**config.mk**
```make
export PLATFORM = asap7
export DESIGN_NAME = cgra0_input_stream_ctrl
export DESIGN_NICKNAME = d
export VERILOG_FILES = /design/src/rtl/cgra0_input_stream_ctrl_pkg.sv /design/src/rtl/cgra0_sync_fifo.sv /design/src/rtl/cgra0_input_stream_ctrl.sv
export SDC_FILE = /design/constraint.sdc
export NUM_CORES = 1
export LEC_CHECK = 0
export BUFFER_PORTS_ARGS = -buffer_cell BUFx2_ASAP7_75t_R
export CAP_MARGIN = 20
export CORE_ASPECT_RATIO = 0.6
export CORE_UTILIZATION = 30
export CORNER = BC
export CTS_CLUSTER_DIAMETER = 8
export CTS_CLUSTER_SIZE = 28
export DETAILED_ROUTE_END_ITERATION = 6
export GPL_TIMING_DRIVEN = 0
export PLACE_DENSITY = 0.54
export SYNTH_ARGS = -nofsm -noshare
export SYNTH_HDL_FRONTEND = slang
export SYNTH_SLANG_ARGS = --single-unit
```
**constraint.sdc**
```tcl
# times in ps, capacitances in fF
create_clock -name clk -period 370 [get_ports clk]
set_input_delay 74 -clock clk [delete_from_list [all_inputs] [get_ports clk]]
set_output_delay 74 -clock clk [all_outputs]
set_load 10 [all_outputs]
```
**src/rtl/cgra0_input_stream_ctrl_pkg.sv**
```systemverilog
// cgra0_input_stream_ctrl_pkg: shared FSM encoding and default widths for the CGRA stream controllers
package cgra0_input_stream_ctrl_pkg;
    typedef enum logic [1:0] {IDLE = 2'd0, FETCH = 2'd1, DRAIN = 2'd2, DONE = 2'd3} state_t;
    localparam int DEF_DATA_WIDTH = 16;
    localparam int DEF_CNT_WIDTH = 32;
endpackage

```
**src/rtl/cgra0_sync_fifo.sv**
```systemverilog
// cgra0_sync_fifo: first-word-fall-through synchronous FIFO with occupancy count
module cgra0_sync_fifo #(
    parameter int DATA_WIDTH = 16,
    parameter int DEPTH_LOG = 3
) (
    input  logic                  clk,
    input  logic                  rst,
    input  logic                  push,
    input  logic                  pop,
    input  logic [DATA_WIDTH-1:0] din,
    output logic [DATA_WIDTH-1:0] dout,
    output logic [DEPTH_LOG:0]    count,
    output logic                  full,
    output logic                  empty
);
    logic [DATA_WIDTH-1:0] mem [1 << DEPTH_LOG];
    logic [DEPTH_LOG-1:0] wr_ptr, rd_ptr;
    logic do_push, do_pop;
    assign empty = count == '0;
    assign full = count == (DEPTH_LOG + 1)'(1 << DEPTH_LOG);
    assign do_pop = pop && !empty;
    assign do_push = push && (!full || do_pop);
    assign dout = empty ? '0 : mem[rd_ptr];
    always_ff @(posedge clk) begin
        if (do_push) mem[wr_ptr] <= din;
    end
    always_ff @(posedge clk) begin
        if (rst) begin
            wr_ptr <= '0;
            rd_ptr <= '0;
            count <= '0;
        end else begin
            if (do_push) wr_ptr <= wr_ptr + DEPTH_LOG'(1);
            if (do_pop) rd_ptr <= rd_ptr + DEPTH_LOG'(1);
            count <= count + (DEPTH_LOG + 1)'(do_push) - (DEPTH_LOG + 1)'(do_pop);
        end
    end
endmodule

```
**src/rtl/cgra0_input_stream_ctrl.sv**
```systemverilog
// cgra0_input_stream_ctrl: fetches num_data words from memory into a FIFO and streams them to the CGRA
module cgra0_input_stream_ctrl
    import cgra0_input_stream_ctrl_pkg::*;
#(
    parameter int DATA_WIDTH = DEF_DATA_WIDTH,
    parameter int FIFO_DEPTH_LOG = 3,
    parameter int CNT_WIDTH = DEF_CNT_WIDTH,
    parameter int POP_THRESHOLD = 4
) (
    input  logic                  clk,
    input  logic                  rst,
    input  logic                  start,
    input  logic [CNT_WIDTH-1:0]  num_data,
    input  logic                  en_fetch_data,
    output logic                  rd_req,
    input  logic                  rd_valid,
    input  logic [DATA_WIDTH-1:0] rd_data,
    input  logic                  en,
    output logic [DATA_WIDTH-1:0] dout,
    output logic                  available_read,
    output logic                  available_pop,
    output logic                  read_fifo_done
);
    localparam int DEPTH = 1 << FIFO_DEPTH_LOG;
    localparam int CW = FIFO_DEPTH_LOG + 1;
    state_t state, state_nx;
    logic [CNT_WIDTH-1:0] num_q, req_cnt, pop_cnt, fetched_cnt;
    logic [CW-1:0] inflight, fifo_count;
    logic fifo_full, fifo_empty, push, pop, accept;
    assign accept = start && (state == IDLE || state == DONE);
    // a response with nothing outstanding is a protocol error and is dropped
    assign push = rd_valid && inflight != '0;
    assign pop = en && !fifo_empty;
    assign rd_req = state == FETCH && en_fetch_data && req_cnt < num_q && !fifo_full &&
                    ({1'b0, fifo_count} + {1'b0, inflight} < (CW + 1)'(DEPTH));
    assign read_fifo_done = state == DONE;
    cgra0_sync_fifo #(.DATA_WIDTH(DATA_WIDTH), .DEPTH_LOG(FIFO_DEPTH_LOG)) u_fifo (
        .clk(clk),
        .rst(rst),
        .push(push),
        .pop(pop),
        .din(rd_data),
        .dout(dout),
        .count(fifo_count),
        .full(fifo_full),
        .empty(fifo_empty)
    );
    always_comb begin
        state_nx = state;
        if (accept) state_nx = num_data == '0 ? DONE : FETCH;
        else if (state == FETCH && req_cnt == num_q) state_nx = DRAIN;
        else if (state == DRAIN && pop_cnt + CNT_WIDTH'(pop) == num_q) state_nx = DONE;
    end
    always_ff @(posedge clk) begin
        if (rst) begin
            state <= IDLE;
            num_q <= '0;
            req_cnt <= '0;
            pop_cnt <= '0;
            fetched_cnt <= '0;
            inflight <= '0;
            available_read <= 1'b0;
            available_pop <= 1'b0;
        end else begin
            state <= state_nx;
            available_read <= fifo_count != '0;
            available_pop <= fifo_count >= CW'(POP_THRESHOLD) || (fifo_count != '0 && fetched_cnt == num_q);
            inflight <= inflight + CW'(rd_req) - CW'(push);
            if (accept) begin
                num_q <= num_data;
                req_cnt <= '0;
                pop_cnt <= '0;
                fetched_cnt <= '0;
            end else begin
                req_cnt <= req_cnt + CNT_WIDTH'(rd_req);
                pop_cnt <= pop_cnt + CNT_WIDTH'(pop);
                fetched_cnt <= fetched_cnt + CNT_WIDTH'(push);
            end
        end
    end
endmodule

```
==> flow_summary_export.csv, run 1 <==
group,metric,value,unit
pwr,powerDensity,18200,nW/um^2
worst_setup_path,start_kind,"flip-flop",
pwr,power,4.27,mW
worst_setup_path,worst-path-buf-inv,2,
routing,drt_iter0_markers,380,
yosys,seq_area_frac_synth,38.5,%
timing,rsz0062_at_grt,"yes",
routing,drtAntennaViolNets,0,
placed_design,hpwlAfterDp,4.34,mm
routing,drc,0,
worst_setup_path,slowest_stage,"DFFHQNx2",
timing,max_freq,2.68,GHz
worst_hold_path,min_path_type,"in2reg",
yosys,netlist_instances,1617,
clocking,numCtsBuffers,21,
timing,setup_viol,1,
timing,slew-limit-headroom,79.6,%
layout,post-route-util,34.1,%
routing,wl_m3,2.04,mm
run_status,status,"finished with violations",
run,drv_cap,0,
routing,wl_m2,2.89,mm
yosys,syn-mean-instance-area,0.130,sq um
routing,num_vias,15705,
worst_setup_path,worstReg2RegStart,"fetched_cnt[1]$_SDFF_PP0_",
routing,top_layer_used,"M5",
worst_setup_path,required,296,ps
floorplanning,die-area,813,sq um
placed_design,portBuffers,72,
layout,mostFrequentLayoutCell,"DFFHQNx1",
worst_setup_path,crit_fanout,4,
timing,worstMarginPinSlew,65.4,ps
floorplanning,start_util,30.4,%
pwr,ir_drop,5550,uV
worst_setup_path,crit_arrival,299,ps
placed_design,dp_slack,-25.2,ps
timing,period_share,101,%
worst_hold_path,min_path_cells,2,
layout,antenna_cells,0,
worst_setup_path,critPathTopFamily,"compound AO/OA/AOI/OAI gates",
layout,fin_area,235,sq um
timing,fin_ws,-2.98,ps
worst_setup_path,crit_path_cell_trace,"XNOR2x2 -> OA211x2 -> OA211x2 -> AO221x1 -> AO21x1 -> OR3x2 -> INVx2 -> BUFx6f",
floorplanning,die_y,22.5,um
clocking,clockBufferDepth,3,
routing,first_pass_iters,4,
grt,grt_overflow,0,
grt,track_usage,8.13,%
yosys,async_flop_share,0,%
routing,wl_per_cell,2.94,um
floorplanning,die_w,36.1,um
yosys,ys.flop_type,"DFFHQNx1",
placed_design,gp_congestion,0.608,
worst_hold_path,min_to,"num_q[4]$_SDFFE_PP0P_",
worst_setup_path,r2r_end,"fetched_cnt[29]$_SDFF_PP0_",
worst_setup_path,crit_top_cell,"OA211x2",
worst_setup_path,reg2reg_depth,10,
clocking,hold_buffers,0,
clocking,htreeDepth,1,
run_status,violations,"setup timing",
layout,syn_to_final_growth,12.1,%
routing,wl_m4,614,um
yosys,synth_area,210,sq um
clocking,path_clk_slew,19,ps
timing,slew_viol_final,0,
placed_design,placed_cell_area,221,sq um
grt,grt_pass1_vias,13172,
worst_hold_path,hold_start,"num_data[4]",
grt,grt_pass1_wl,8.10,mm
timing,skew,9.64,ps
worst_setup_path,r2r_slack,9,ps
routing,drt-total-wl,5.69,mm
worst_setup_path,crit_type,"reg2out",
yosys,synth_cell_types,37,
grt,grt_start_max_net_pins,29,
yosys,ys_warn_count,1,
floorplanning,rows,75,
clocking,clkLatencyLatePin,72,ps
layout,layout.nets,1790,
clocking,cts_tree,"built",
layout,drive_gt1_share,37.9,%
routing,via_per_inst,8.11,
worst_setup_path,crit_path_max_incr_delay,49,ps
timing,tns,-2.98,ps
clocking,cts_sinks,277,
yosys,syn_nets,1673,
pwr,p_leak,158,nW
worst_setup_path,worstSetupEndpointType,"output port",
floorplanning,ioPinCount,74,
timing,final_hold_viol_count,0,
layout,mostFrequentLayoutCells,"DFFHQNx1 (262), BUFx2 (169), NAND2x1 (169), INVx1 (129), OA211x2 (127)",
clocking,root_buffer,"BUFx8",
timing,fin_crit,373,ps
yosys,synth_seq_cells,277,
floorplanning,core,690,sq um
==> sequential cells by signal, summed over array words and instances (netlist names), 2 cells and up, named ones only <==
signal / cells
inflight: 4
u_fifo.wr_ptr: 3
fetched_cnt: 32
u_fifo.count: 4
pop_cnt: 32
num_q: 32
state: 2
u_fifo.mem: 128
req_cnt: 32
u_fifo.rd_ptr: 3
==> kinds of logic (layout without fill, tap and decap cells) <==
logic type	count (synthesis)	after routing	share of synthesized area (%)
adders and majority gates	4	4	0.320
DFF	277	277	38.5
buffers and inverters	239	370	6.56
xor gates and xnor gates	125	125	9.55
and+or+nand+nor	615	615	26.6
AOI/OAI and AO/OA	357	357	18.5
==> worst reg2reg max path, delay by kind of cell, from the launching register on <==
kind | cells | stage delay, ps
simple gates | 8 | 262
buf+inv | 1 | 19
xor+xnor | 1 | 25
flops | 1 | 52
==> cell type report <==
cell class / count / area, sq um
fill: 3167 / 455
multi-input combinational: 1101 / 116
sequential: 277 / 81.0
buffer: 106 / 8.08
timing repair buffer: 95 / 7.33
clock buffer: 24 / 7.29
inverter: 132 / 5.82
tap: 188 / 5.48
clock inverter: 13 / 4.69
==> where the power goes <==
| part | internal [mW] | switching (mW) |
|---|---|---|
| logic | 0.703 | 0.758 |
| clock network | 0.621 | 0.572 |
| registers | 1.46 | 0.159 |
| total | 2.78 | 1.49 |
==> how the worst max path moves through the flow <==
stage                                 from                    endpoint  slack [ps]  cells after the start
finish              req_cnt[30]$_SDFF_PP0_                      rd_req          -3                      8
global route        num_q[30]$_SDFFE_PP0P_                      rd_req          -8                      8
CTS                 num_q[31]$_SDFFE_PP0P_                      rd_req          -4                      9
detailed placement                      en       state[0]$_SDFFE_PP0P_         -25                     11
global placement                        en       state[0]$_SDFFE_PP0P_         -23                     11
floorplan                         rd_valid  fetched_cnt[29]$_SDFF_PP0_          11                     10
==> synth_stat cells (55+ instances only) <==
cell type / count / area [sq um]
NOR2x1: 107 / 9.36
NAND2x1: 169 / 14.8
OR3x1: 89 / 7.79
AND3x1: 66 / 5.77
XNOR2x2: 57 / 9.14
XOR2x2: 68 / 10.9
BUFx2: 101 / 7.36
AND2x2: 56 / 4.90
DFFHQNx1: 277 / 80.8
AO21x1: 106 / 9.27
OA211x2: 127 / 14.8
OA21x2: 55 / 5.61
INVx1: 132 / 5.77
==> stage by stage <==
step / hold slack, ps / std cells
floorplan: 39.9 / 1617
global placement: 41.0 / 1877
detailed placement: 41.3 / 1877
CTS: 18.8 / 1926
global route: 18.1 / 1936
finish: 21.8 / 1936
==> routing by layer <==
metal | vias to the layer above | global-route usage, %
M1 | 5761 | -
M2 | 8819 | 24.7
M3 | 1012 | 12.1
M4 | 113 | 2.12
M5 | 0 | 1.40
M6 | 0 | 0
M7 | - | 0
==> repair_timing <==
action / in CTS / in global routing
pin swaps: 1 / 6
resized for setup: 27 / 4
endpoints found under the setup margin: 2 / 4
cloned: 0 / 0
setup buffers: 12 / 11
Note: power is estimated with default switching activity, not from simulation.
==> run 2, diff against run 1 <==
BUFFER_PORTS_ARGS = unset   (was -buffer_cell BUFx2_ASAP7_75t_R)
CORE_MARGIN = 2   (was unset)
CORE_UTILIZATION = 62   (was 30)
DONT_BUFFER_PORTS = 1   (was unset)
PLACE_DENSITY = 0.87   (was 0.54)
==> flow_summary_export.csv, run 2 (synthesized netlist as in run 1, its figures left out) <==
group,metric,value,unit
run_status,status,"completed",
pwr,p_int,2.56,mW
pwr,seqPwrFrac,42.1,%
pwr,combPwrFrac,35.8,%
layout,antenna_cells,0,
timing,skew,9.26,ps
clocking,clockBufferDepth,3,
clocking,cts_tree,"built",
placed_design,portBuffers,0,
layout,syn_to_final_growth,5.19,%
grt,grt_pass1_wl,7.50,mm
layout,largest_register_ffs,128,
routing,first_pass_iters,4,
run,drv_cap,0,
worst_setup_path,slowest_stage,"DFFHQNx1",
pwr,powerDensity,17500,nW/um^2
pwr,sw_frac_of_total,33.6,%
placed_design,gp_congestion,0.633,
worst_hold_path,min_path_type,"in2reg",
worst_setup_path,start_kind,"flip-flop",
worst_setup_path,reg2reg_depth,11,
timing,slew_viol_final,0,
layout,layout.nets,1705,
pwr,ir_drop,6010,uV
grt,track_usage,11.7,%
worst_setup_path,crit_top_cell,"OR5x1",
pwr,p_sw,1.29,mW
clocking,cts_sinks,277,
floorplanning,die_w,27.8,um
worst_setup_path,required,422,ps
placed_design,dp.cells,1721,
timing,setup_viol,0,
worst_setup_path,crit_path_max_incr_delay,54,ps
worst_setup_path,critPathTopFamily,"simple AND/OR/NAND/NOR gates",
clocking,path_clk_slew,17,ps
pwr,power.share.clock,22.1,%
clocking,htreeDepth,1,
clocking,hold_buffers,0,
clocking,clkLatencyLatePin,69,ps
timing,worstMarginPinSlew,73.7,ps
timing,slew-limit-headroom,77.0,%
timing,fin_crit,366,ps
layout,mostFrequentLayoutCells,"DFFHQNx1 (263), NAND2x1 (169), INVx1 (131), OA211x2 (127), NOR2x1 (107)",
routing,drt_iter0_markers,480,
layout,mostFrequentLayoutCell,"DFFHQNx1",
layout,drive_gt1_share,34.2,%
floorplanning,rows,52,
clocking,numCtsBuffers,14,
worst_hold_path,min_path_cells,1,
grt,grt_pass1_vias,13304,
routing,drc,0,
worst_setup_path,crit_arrival,418,ps
grt,grt_overflow,0,
timing,period_share,98.9,%
timing,tns,0,ps
floorplanning,core,332,sq um
worst_setup_path,crit_path_cell_trace,"AND4x1 -> BUFx6f -> OR4x2 -> BUFx6f -> OR4x1 -> XOR2x2 -> XNOR2x2 -> OR5x1 -> OR5x1 -> OR5x1 -> OAI21x1",
floorplanning,die_y,18.3,um
floorplanning,ioPinCount,74,
worst_setup_path,crit_type,"reg2reg",
routing,via_per_inst,8.67,
worst_setup_path,path_depth,11,
timing,final_hold_viol_count,0,
grt,grt_start_max_net_pins,29,
timing,max_freq,2.73,GHz
routing,drtAntennaViolNets,0,
layout,fin_cells,1760,
floorplanning,start_util,63.2,%
worst_setup_path,worst-path-buf-inv,2,
routing,drt-total-wl,5.11,mm
pwr,p_leak,150,nW
worst_setup_path,crit_fanout,10,
floorplanning,die-area,507,sq um
clocking,root_buffer,"BUFx8",
timing,timing.hold.ws,10.5,ps
layout,top_register,"u_fifo.mem",
routing,num_vias,15254,
placed_design,hpwlAfterDp,3.90,mm
routing,wl_per_cell,2.90,um
worst_setup_path,worstSetupEndpointType,"flip-flop",
run 2: path summary, 6_finish.rpt:
| kind | from | end | slack, ps |
|---|---|---|---|
| max | u_fifo.count[1]$_SDFF_PP0_ | state[0]$_SDFFE_PP0P_ | 4 |
| min | rd_data[10] | u_fifo.mem[5][10]$_DFFE_PP_ | 11 |
| max reg2reg | u_fifo.count[1]$_SDFF_PP0_ | state[0]$_SDFFE_PP0P_ | 4 |
| min reg2reg | req_cnt[31]$_SDFF_PP0_ | req_cnt[31]$_SDFF_PP0_ | 43 |
run 2: routing by layer:
metal  routed length (um)  share of wire (%)  track usage [%]
M2                   1820                 36             30.2
M3                   1990                 39             18.7
M4                   1120                 22             6.59
M5                    174                3.4             2.35
M6                      2              0.039           0.0361
M7                      0                  0                0
run 2: power by group through the flow:
| stage | Clock [mW] | Sequential, mW | Combinational (mW) |
|---|---|---|---|
| after floorplan | 0 | 1.64 | 1.20 |
| after global placement | 0 | 1.66 | 1.33 |
| after detailed placement | 0 | 1.66 | 1.34 |
| after CTS | 0.847 | 1.63 | 1.35 |
| after global routing | 0.879 | 1.63 | 1.42 |
| final | 0.851 | 1.62 | 1.38 |
run 2: timing repair:
item                       4_1_cts  5_1_grt
setup endpoints to repair        2        3
resized for setup                9       14
pin swaps                        1        1
setup buffers                    1       15
run 2: area by class of cell:
type | count | area (sq um)
clock buffers | 21 | 5.86
inverters | 132 | 5.82
plain buffers | 107 | 8.11
flip-flops and latches | 277 | 81.0
multi-input cells | 1101 | 115
clock inverters | 2 | 0.219
well taps | 104 | 3.03
fillers | 1632 | 111
repair buffers | 16 | 1.40
run 2: metrics by stage:
step / total power, mW / utilization [%] / worst slack, ps / instance area (sq um)
global route: 3.93 / 66.5 / -0.121 / 221
finish: 3.85 / 66.5 / 4.12 / 221
floorplan: 2.84 / - / 11.4 / 210
detailed placement: 3.00 / 64.1 / -3.61 / 213
CTS: 3.82 / 66.0 / 1.32 / 219
global placement: 2.98 / 64.1 / -1.42 / 213
==> run 3, diff against run 2 <==
CELL_PAD_IN_SITES_DETAIL_PLACEMENT = 1   (was unset)
CELL_PAD_IN_SITES_GLOBAL_PLACEMENT = 2   (was unset)
CORE_UTILIZATION = 43   (was 62)
PLACE_DENSITY = 0.89   (was 0.87)
==> flow_summary_export.csv, run 3 (synthesized netlist as in run 1, its figures left out) <==
group,metric,value,unit
routing,drt_iter0_markers,461,
worst_setup_path,crit_top_cell,"OA211x2",
placed_design,gp_congestion,0.608,
run,drv_cap,0,
layout,drive_gt1_share,34.2,%
timing,rsz0062_at_grt,"yes",
routing,num_vias,15196,
layout,syn_to_final_growth,5.81,%
routing,wl_m2,2.51,mm
floorplanning,die_y,21.1,um
worst_setup_path,crit_fanout,4,
worst_setup_path,slowest_stage,"DFFHQNx1",
pwr,p_leak,149,nW
routing,first_pass_iters,4,
routing,drt-total-wl,5.66,mm
clocking,path_clk_slew,20,ps
timing,setup_viol,0,
worst_setup_path,worst-path-buf-inv,1,
floorplanning,start_util,44.1,%
pwr,sw_frac_of_total,34.9,%
placed_design,hpwlAfterDp,4.36,mm
worst_setup_path,worstSetupEndpointType,"output port",
layout,mostFrequentLayoutCell,"DFFHQNx1",
worst_setup_path,required,296,ps
layout,multi_input_comb_area,115,sq um
timing,slew-limit-headroom,77.3,%
routing,drtAntennaViolNets,0,
timing,final_hold_viol_count,0,
routing,drc,0,
pwr,p_sw,1.33,mW
layout,ff_latch_area,81.0,sq um
clocking,clkLatencyLatePin,68,ps
worst_setup_path,crit_path_max_incr_delay,47,ps
pwr,powerDensity,17200,nW/um^2
clocking,cts_sinks,277,
layout,antenna_cells,0,
timing,timing.hold.ws,6.66,ps
routing,via_per_inst,8.40,
pwr,combPwrFrac,36.1,%
worst_setup_path,critPathTopFamily,"compound AO/OA/AOI/OAI gates",
placed_design,portBuffers,0,
pwr,ir_drop,10700,uV
layout,largest_register_ffs,128,
worst_hold_path,min_path_type,"in2reg",
grt,grt_overflow,0,
routing,wl_m3,2.14,mm
floorplanning,ioPinCount,74,
floorplanning,core,476,sq um
grt,grt_pass1_vias,13554,
clocking,numCtsBuffers,15,
timing,slew_viol_final,0,
worst_setup_path,start_kind,"flip-flop",
timing,period_share,99.7,%
clocking,htreeDepth,1,
pwr,p_int,2.48,mW
timing,skew,7.87,ps
pwr,seqPwrFrac,42.5,%
grt,grt_start_max_net_pins,29,
layout,top_register,"u_fifo.mem",
worst_setup_path,crit_type,"reg2out",
routing,wl_per_cell,3.13,um
floorplanning,die-area,687,sq um
layout,n_fill_cell,3005,
grt,grt_pass1_wl,8.17,mm
worst_setup_path,crit_path_cell_trace,"XNOR2x2 -> OA211x2 -> OA211x2 -> AO221x1 -> AO21x1 -> OR3x2 -> INVx4",
timing,tns,0,ps
grt,track_usage,9.49,%
clocking,clockBufferDepth,3,
clocking,root_buffer,"BUFx8",
timing,worstMarginPinSlew,72.5,ps
pwr,power.share.clock,21.4,%
timing,fin_crit,369,ps
run_status,status,"completed",
layout,mostFrequentLayoutCells,"DFFHQNx1 (264), NAND2x1 (169), INVx1 (129), OA211x2 (127), NOR2x1 (107)",
clocking,cts_tree,"built",
timing,max_freq,2.71,GHz
routing,wl_m4,855,um
floorplanning,die_w,32.5,um
clocking,hold_buffers,0,
floorplanning,rows,62,
layout,layout.nets,1702,
worst_setup_path,crit_arrival,295,ps
run 3: path summary, 6_finish.rpt:
kind | start | to | slack, ps | depth (start not counted)
worst max-delay path | req_cnt[31]$_SDFF_PP0_ | rd_req | 1 | 7
worst min-delay path | rd_data[12] | u_fifo.mem[1][12]$_DFFE_PP_ | 7 | 1
worst max register to register | u_fifo.count[1]$_SDFF_PP0_ | state[0]$_SDFFE_PP0P_ | 5 | 11
worst min register to register | req_cnt[31]$_SDFF_PP0_ | req_cnt[31]$_SDFF_PP0_ | 41 | 1
run 3: through the flow:
| step | setup slack [ps] | area (sq um) | utilization, % | instances | total power, mW |
|---|---|---|---|---|---|
| 2_1_floorplan | 11.4 | 210 | - | 1617 | 2.84 |
| 3_3_place_gp | -3.39 | 214 | 45.0 | 1773 | 3.00 |
| 3_5_place_dp | -5.55 | 214 | 45.0 | 1773 | 3.01 |
| 4_1_cts | 0.0254 | 222 | 46.6 | 1807 | 3.81 |
| 5_1_grt | -6.06 | 222 | 46.6 | 1810 | 3.90 |
| 6_report | 0.956 | 222 | 46.6 | 1810 | 3.81 |
run 3: routing by layer:
| layer | vias to the layer above | track usage [%] | part of all wire (%) |
|---|---|---|---|
| M1 | 5579 | - | - |
| M2 | 8510 | 26.1 | 44 |
| M3 | 983 | 15.0 | 38 |
| M4 | 120 | 4.06 | 15 |
| M5 | 4 | 1.54 | 2.7 |
| M6 | 0 | 0 | 0 |
| M7 | - | 0 | 0 |
run 3: layout make-up:
type / count / area share (%)
multi-input combinational: 1101 / 51.9
sequential: 277 / 36.5
buffer: 106 / 3.64
inverter: 132 / 2.63
clock buffer: 16 / 2.07
tap: 156 / 2.05
clock inverter: 9 / 0.663
timing repair buffer: 13 / 0.538
run 3: repair_timing:
item	in CTS	in global routing
setup buffers	9	4
pin swaps	1	5
endpoints found under the setup margin	2	3
resized for setup	23	5
run 3: power by group through the flow:
stage                     clock, mW  sequential [mW]  combinational, mW
after CTS                     0.820             1.62               1.36
after floorplan                   0             1.64               1.20
final                         0.815             1.62               1.38
after global placement            0             1.66               1.34
after detailed placement          0             1.66               1.35
after global routing          0.854             1.63               1.42
run 3: worst register-to-register path: stages, from the launching register on:
cell	delay, ps
DFFHQNx1	55
AND4x1	23
BUFx6f	16
OR4x2	43
BUFx6f	26
OR4x1	30
XOR2x2	29
XNOR2x2	25
OR5x1	28
OR5x1	34
OR5x1	36
OAI21x1	11
